--- config.mk ---
export PLATFORM = asap7
export DESIGN_NAME = result_table
export DESIGN_NICKNAME = d
export VERILOG_FILES = /design/src/rtl/rc_pkg.sv /design/src/rtl/result_table.sv
export SDC_FILE = /design/constraint.sdc
export NUM_CORES = 2
export LEC_CHECK = 0
export CORE_UTILIZATION = 40
export CORNER = BC
export CTS_BUF_LIST = BUFx4_ASAP7_75t_R BUFx8_ASAP7_75t_R
export DETAILED_ROUTE_END_ITERATION = 10
export DONT_BUFFER_PORTS = 1
export GPL_TIMING_DRIVEN = 0
export PLACE_DENSITY = 0.56
export SLEW_MARGIN = 0
export SYNTH_ARGS = -nofsm -noshare
export SYNTH_HDL_FRONTEND = slang
export SYNTH_SLANG_ARGS = --single-unit
export TNS_END_PERCENT = 30
--- constraint.sdc ---
# times in ps, capacitances in fF
create_clock -name clk -period 260 [get_ports clk]
set_input_delay 26 -clock clk [delete_from_list [all_inputs] [get_ports clk]]
set_output_delay 26 -clock clk [all_outputs]
set_load 1 [all_outputs]
--- src/rtl/rc_pkg.sv ---
// Shared definitions for the result checker: FSM encoding and table geometry helpers.
package rc_pkg;

  localparam logic [1:0] S_IDLE = 2'd0;
  localparam logic [1:0] S_RUN  = 2'd1;
  localparam logic [1:0] S_DONE = 2'd2;
  localparam logic [1:0] S_TOUT = 2'd3;

  typedef enum logic [1:0] {
    ST_IDLE = S_IDLE,
    ST_RUN  = S_RUN,
    ST_DONE = S_DONE,
    ST_TOUT = S_TOUT
  } rc_state_t;

  // One table entry holds {mask, data}.
  function automatic int entry_w(input int data_w);
    return 2 * data_w;
  endfunction

  function automatic int addr_w(input int depth);
    return (depth > 1) ? $clog2(depth) : 1;
  endfunction

endpackage

--- src/rtl/result_table.sv ---
// Expected-value table: DEPTH x {mask,data}, one synchronous write port, one asynchronous read port.
module result_table
  import rc_pkg::*;
#(
  parameter int DATA_W = 32,
  parameter int DEPTH  = 32,
  parameter int AW     = addr_w(DEPTH)
) (
  input  logic                       clk,
  input  logic                       we,
  input  logic [AW-1:0]              waddr,
  input  logic [entry_w(DATA_W)-1:0] wdata,
  input  logic [AW-1:0]              raddr,
  output logic [entry_w(DATA_W)-1:0] rdata
);

  localparam int EW = entry_w(DATA_W);

  logic [EW-1:0] mem [DEPTH];

  always_ff @(posedge clk) begin
    if (we) mem[waddr] <= wdata;
  end

  // Combinational read sees the pre-write contents when read and write hit the same entry.
  assign rdata = mem[raddr];

endmodule

==> metrics.cfg <==
[floorplanning]
design.portCount=140
die_h_um=60.24
die_width_um=60.24
initial_utilization=0.4016
die-area_um2=3629
rows=215
design.core.area_um2=3379

[yosys]
ys_seq_elements=2048
syn_nets=10800
synth_xor_area_frac=0
synthSimpleGateAreaFrac=0.2251
synth_fa_ha_area_frac=0
syn_area_um2=1357
yosysUniqueCellTypes=35
synth_comb_area_leader=compound AO/OA/AOI/OAI gates
synth_compound_area_frac=0.2584
avgSynthCellArea_um2=0.1265
synth_warnings=1
netlist_instances=10730
ys_seq_area_frac=0.4401

[global_route]
grt_pass1_wl_mm=92.94
grt_max_degree=16
grt.overflow.total=0
grt_usage=0.2408
first_global_vias=93980

[cells_and_area]
fin_nets=11640
fill_cells=17090
area_growth_pct=10.56
reg_top3=mem x2048
drive_gt1_frac=0.2902
largest_reg_flops=2048
antennaDiodeCount=0
final_util=0.4440
top_register=mem

[clock_network]
h-tree-depth=4
clkSinkCount=2048
cts_max_path_buffers=4
worstSkewPairLatency_ps=109
cts_tree=built
cts_buffers=236
cts.clk_slew.worst_paths_ps=11
cts_root_buffer=BUFx8

[power_and_ir_drop]
p_leak_nw=905.6
finalPower_mw=40.28
power_per_cell_area_nw_per_um2=26850
p_clk_frac=0.271
seq_power_share=0.472
p_comb_frac=0.257
p_sw_mw=11.68
switching_share=0.2900
p_int_mw=28.60
ir_drop_v=0.006620

[min_path]
holdPathStages=7
hold_end=mem[1][53]$_DFFE_PP_
hold_start=wdata[53]
hold_class=in -> reg

[placement]
pre_cts_slack_ps=-116.4
gp_congestion=0.7315
port_buffers=0
dp_hpwl_mm=51.57

[sta]
finalCriticalPeriod_ps=344.0
fin_skew_ps=0
setup_slack_ps=-83.97
grt_setup_unrepaired=true
worst_slew_pin_slew_ps=171.7
fin_tns_setup_ps=-4113
period_share=1.323
fmax_ghz=2.907
whs_ps=14.58
finalHoldViolCount=0
slew_viol_final=0
slew-limit-headroom=0.4635
setup_viol=64

[drt]
viasPerCell=10.07
drtIter0Drc=3512
ant_nets=0
first_pass_iters=6
routed_wl_mm=76.91
detail_route.wl_per_cell_um=6.201
drc_errors=0
routed-via-count=124900

[run]
maxCapViolations=0

[critical_path]
r2r_slack_ps=157
regToRegEndpoint=mem[31][6]$_DFFE_PP_
worstPathMaxFanout=10
critical_path_arrival_ps=318
worstPathRequired_ps=234
ff2ff_path_depth=4
critical_path_class=in -> out
startpoint_type=primary input
worstSetupEndpointType=primary output
r2r_start=mem[31][6]$_DFFE_PP_

[outcome]
violations=negative setup slack
status=finished with violations

layer usage:
layer  GRT usage  routed length (µm)
M7     0.0004846                  59
M6      0.005362                 449
M5        0.1130                6102
M4        0.1936               16650
M3        0.4410               32730
M2        0.4479               20930
critical path, cell delays in order:
cell and delay (ps):
BUFx6f 11, BUFx3 28, BUFx3 38, BUFx2 43, OA211x2 38, OR4x1 29
AO21x2 26, OA211x2 36
synthesized netlist by cell type (all sizes together):
| cell | number | area, µm² |
|---|---|---|
| AND2 | 402 | 35.17 |
| AND3 | 41 | 3.587 |
| AND4 | 13 | 1.327 |
| AO21 | 2572 | 225.0 |
| AO22 | 6 | 0.7873 |
| AO221 | 10 | 1.458 |
| AO31 | 10 | 2.333 |
| AO32 | 1 | 0.1166 |
| AO33 | 12 | 1.750 |
| AOI21 | 93 | 10.85 |
| AOI211 | 80 | 14.00 |
| AOI22 | 4 | 0.5832 |
| AOI221 | 1 | 0.2041 |
| BUF | 1051 | 78.51 |
| DFFHQN | 2048 | 597.2 |
| INV | 576 | 25.22 |
| NAND2 | 602 | 52.66 |
| NAND3 | 1 | 0.1604 |
| NOR2 | 2063 | 180.5 |
| OA21 | 45 | 4.593 |
| OA211 | 687 | 80.13 |
| OA22 | 9 | 1.312 |
| OA221 | 7 | 1.633 |
| OA33 | 21 | 3.062 |
| OAI21 | 15 | 1.750 |
| OAI22 | 7 | 1.021 |
| OR2 | 108 | 9.448 |
| OR3 | 155 | 13.56 |
| OR4 | 85 | 8.675 |
| OR5 | 3 | 0.3499 |
kinds of logic (layout without fill, tap and decap cells):
family                 Yosys count  count (layout)
DFF                           2048            2048
buffers and inverters         1627            2654
AOI/OAI and AO/OA             3580            3580
and+or+nand+nor               3473            3474
placed cells by master, fill, tap and decap left out, types with 4 or more instances in the layout:
master	synthesis	layout
AND2x2	402	398
AND2x4	0	4
AND3x1	41	37
AND3x2	0	4
AND4x1	13	11
AO21x1	2572	2558
AO21x2	0	14
AO221x1	10	10
AO22x1	6	4
AO31x2	10	10
AO33x2	12	12
AOI211x1	80	80
AOI21x1	93	93
AOI22x1	4	4
BUFx12f	0	29
BUFx2	971	1302
BUFx3	65	192
BUFx4	0	97
BUFx4f	5	51
BUFx6f	10	71
BUFx8	0	311
DFFHQNx1	2048	2048
INVx1	574	574
INVx2	2	16
INVx3	0	7
NAND2x1	602	600
NOR2x1	2062	2061
OA211x2	687	687
OA21x2	45	45
OA221x2	7	7
OA22x2	9	9
OA33x2	21	21
OAI21x1	15	15
OAI22x1	7	7
OR2x2	108	105
OR3x1	155	154
OR4x1	85	82
area by class of cell:
class,instances,area [µm²],share of cell area
Clock buffer,404,63.90,0.04259
Sequential cell,2048,597.2,0.3980
Clock inverter,22,1.385,0.0009232
Tap cell,647,18.87,0.01258
Multi-Input combinational cell,7054,657.2,0.4381
Buffer,1051,90.31,0.06019
Timing Repair Buffer,601,46.16,0.03077
Inverter,576,25.25,0.01683
power by group through the flow:
stage,Clock [mW],Combinational [mW],Sequential [mW]
5_1_grt,11.1,10.5,19.1
3_3_place_gp,0,9.27,19.3
6_report,10.9,10.3,19.0
4_1_cts,10.7,9.87,19.0
2_1_floorplan,0,7.86,19.1
3_5_place_dp,0,9.34,19.3
through the flow:
stage / instances / instance area, µm²
finish: 12400 / 1500
global route: 12400 / 1500
CTS: 12340 / 1486
detailed placement: 11380 / 1376
global placement: 11380 / 1376
floorplan: 10730 / 1357
worst max path at each step:
| stage | from | to | slack [ps] | depth (start not counted) |
|---|---|---|---|---|
| 2_1_floorplan | raddr[0] | rdata[47] | 43 | 8 |
| 3_3_place_gp | raddr[0] | rdata[50] | -117 | 8 |
| 3_5_place_dp | raddr[0] | rdata[50] | -116 | 8 |
| 4_1_cts | mem[13][55]$_DFFE_PP_ | rdata[55] | -78 | 6 |
| 5_1_grt | mem[13][55]$_DFFE_PP_ | rdata[55] | -74 | 6 |
| 6_report | raddr[0] | rdata[8] | -84 | 8 |
timing repair:
action,4_1_cts,5_1_grt
resized for setup,238,269
pin swaps,51,84
gates cloned,0,5
hold buffers,504,0
setup endpoints to repair,64,64
endpoints found under the hold margin,2048,0
setup buffers,32,61
Power figures use the tool's default switching activity.
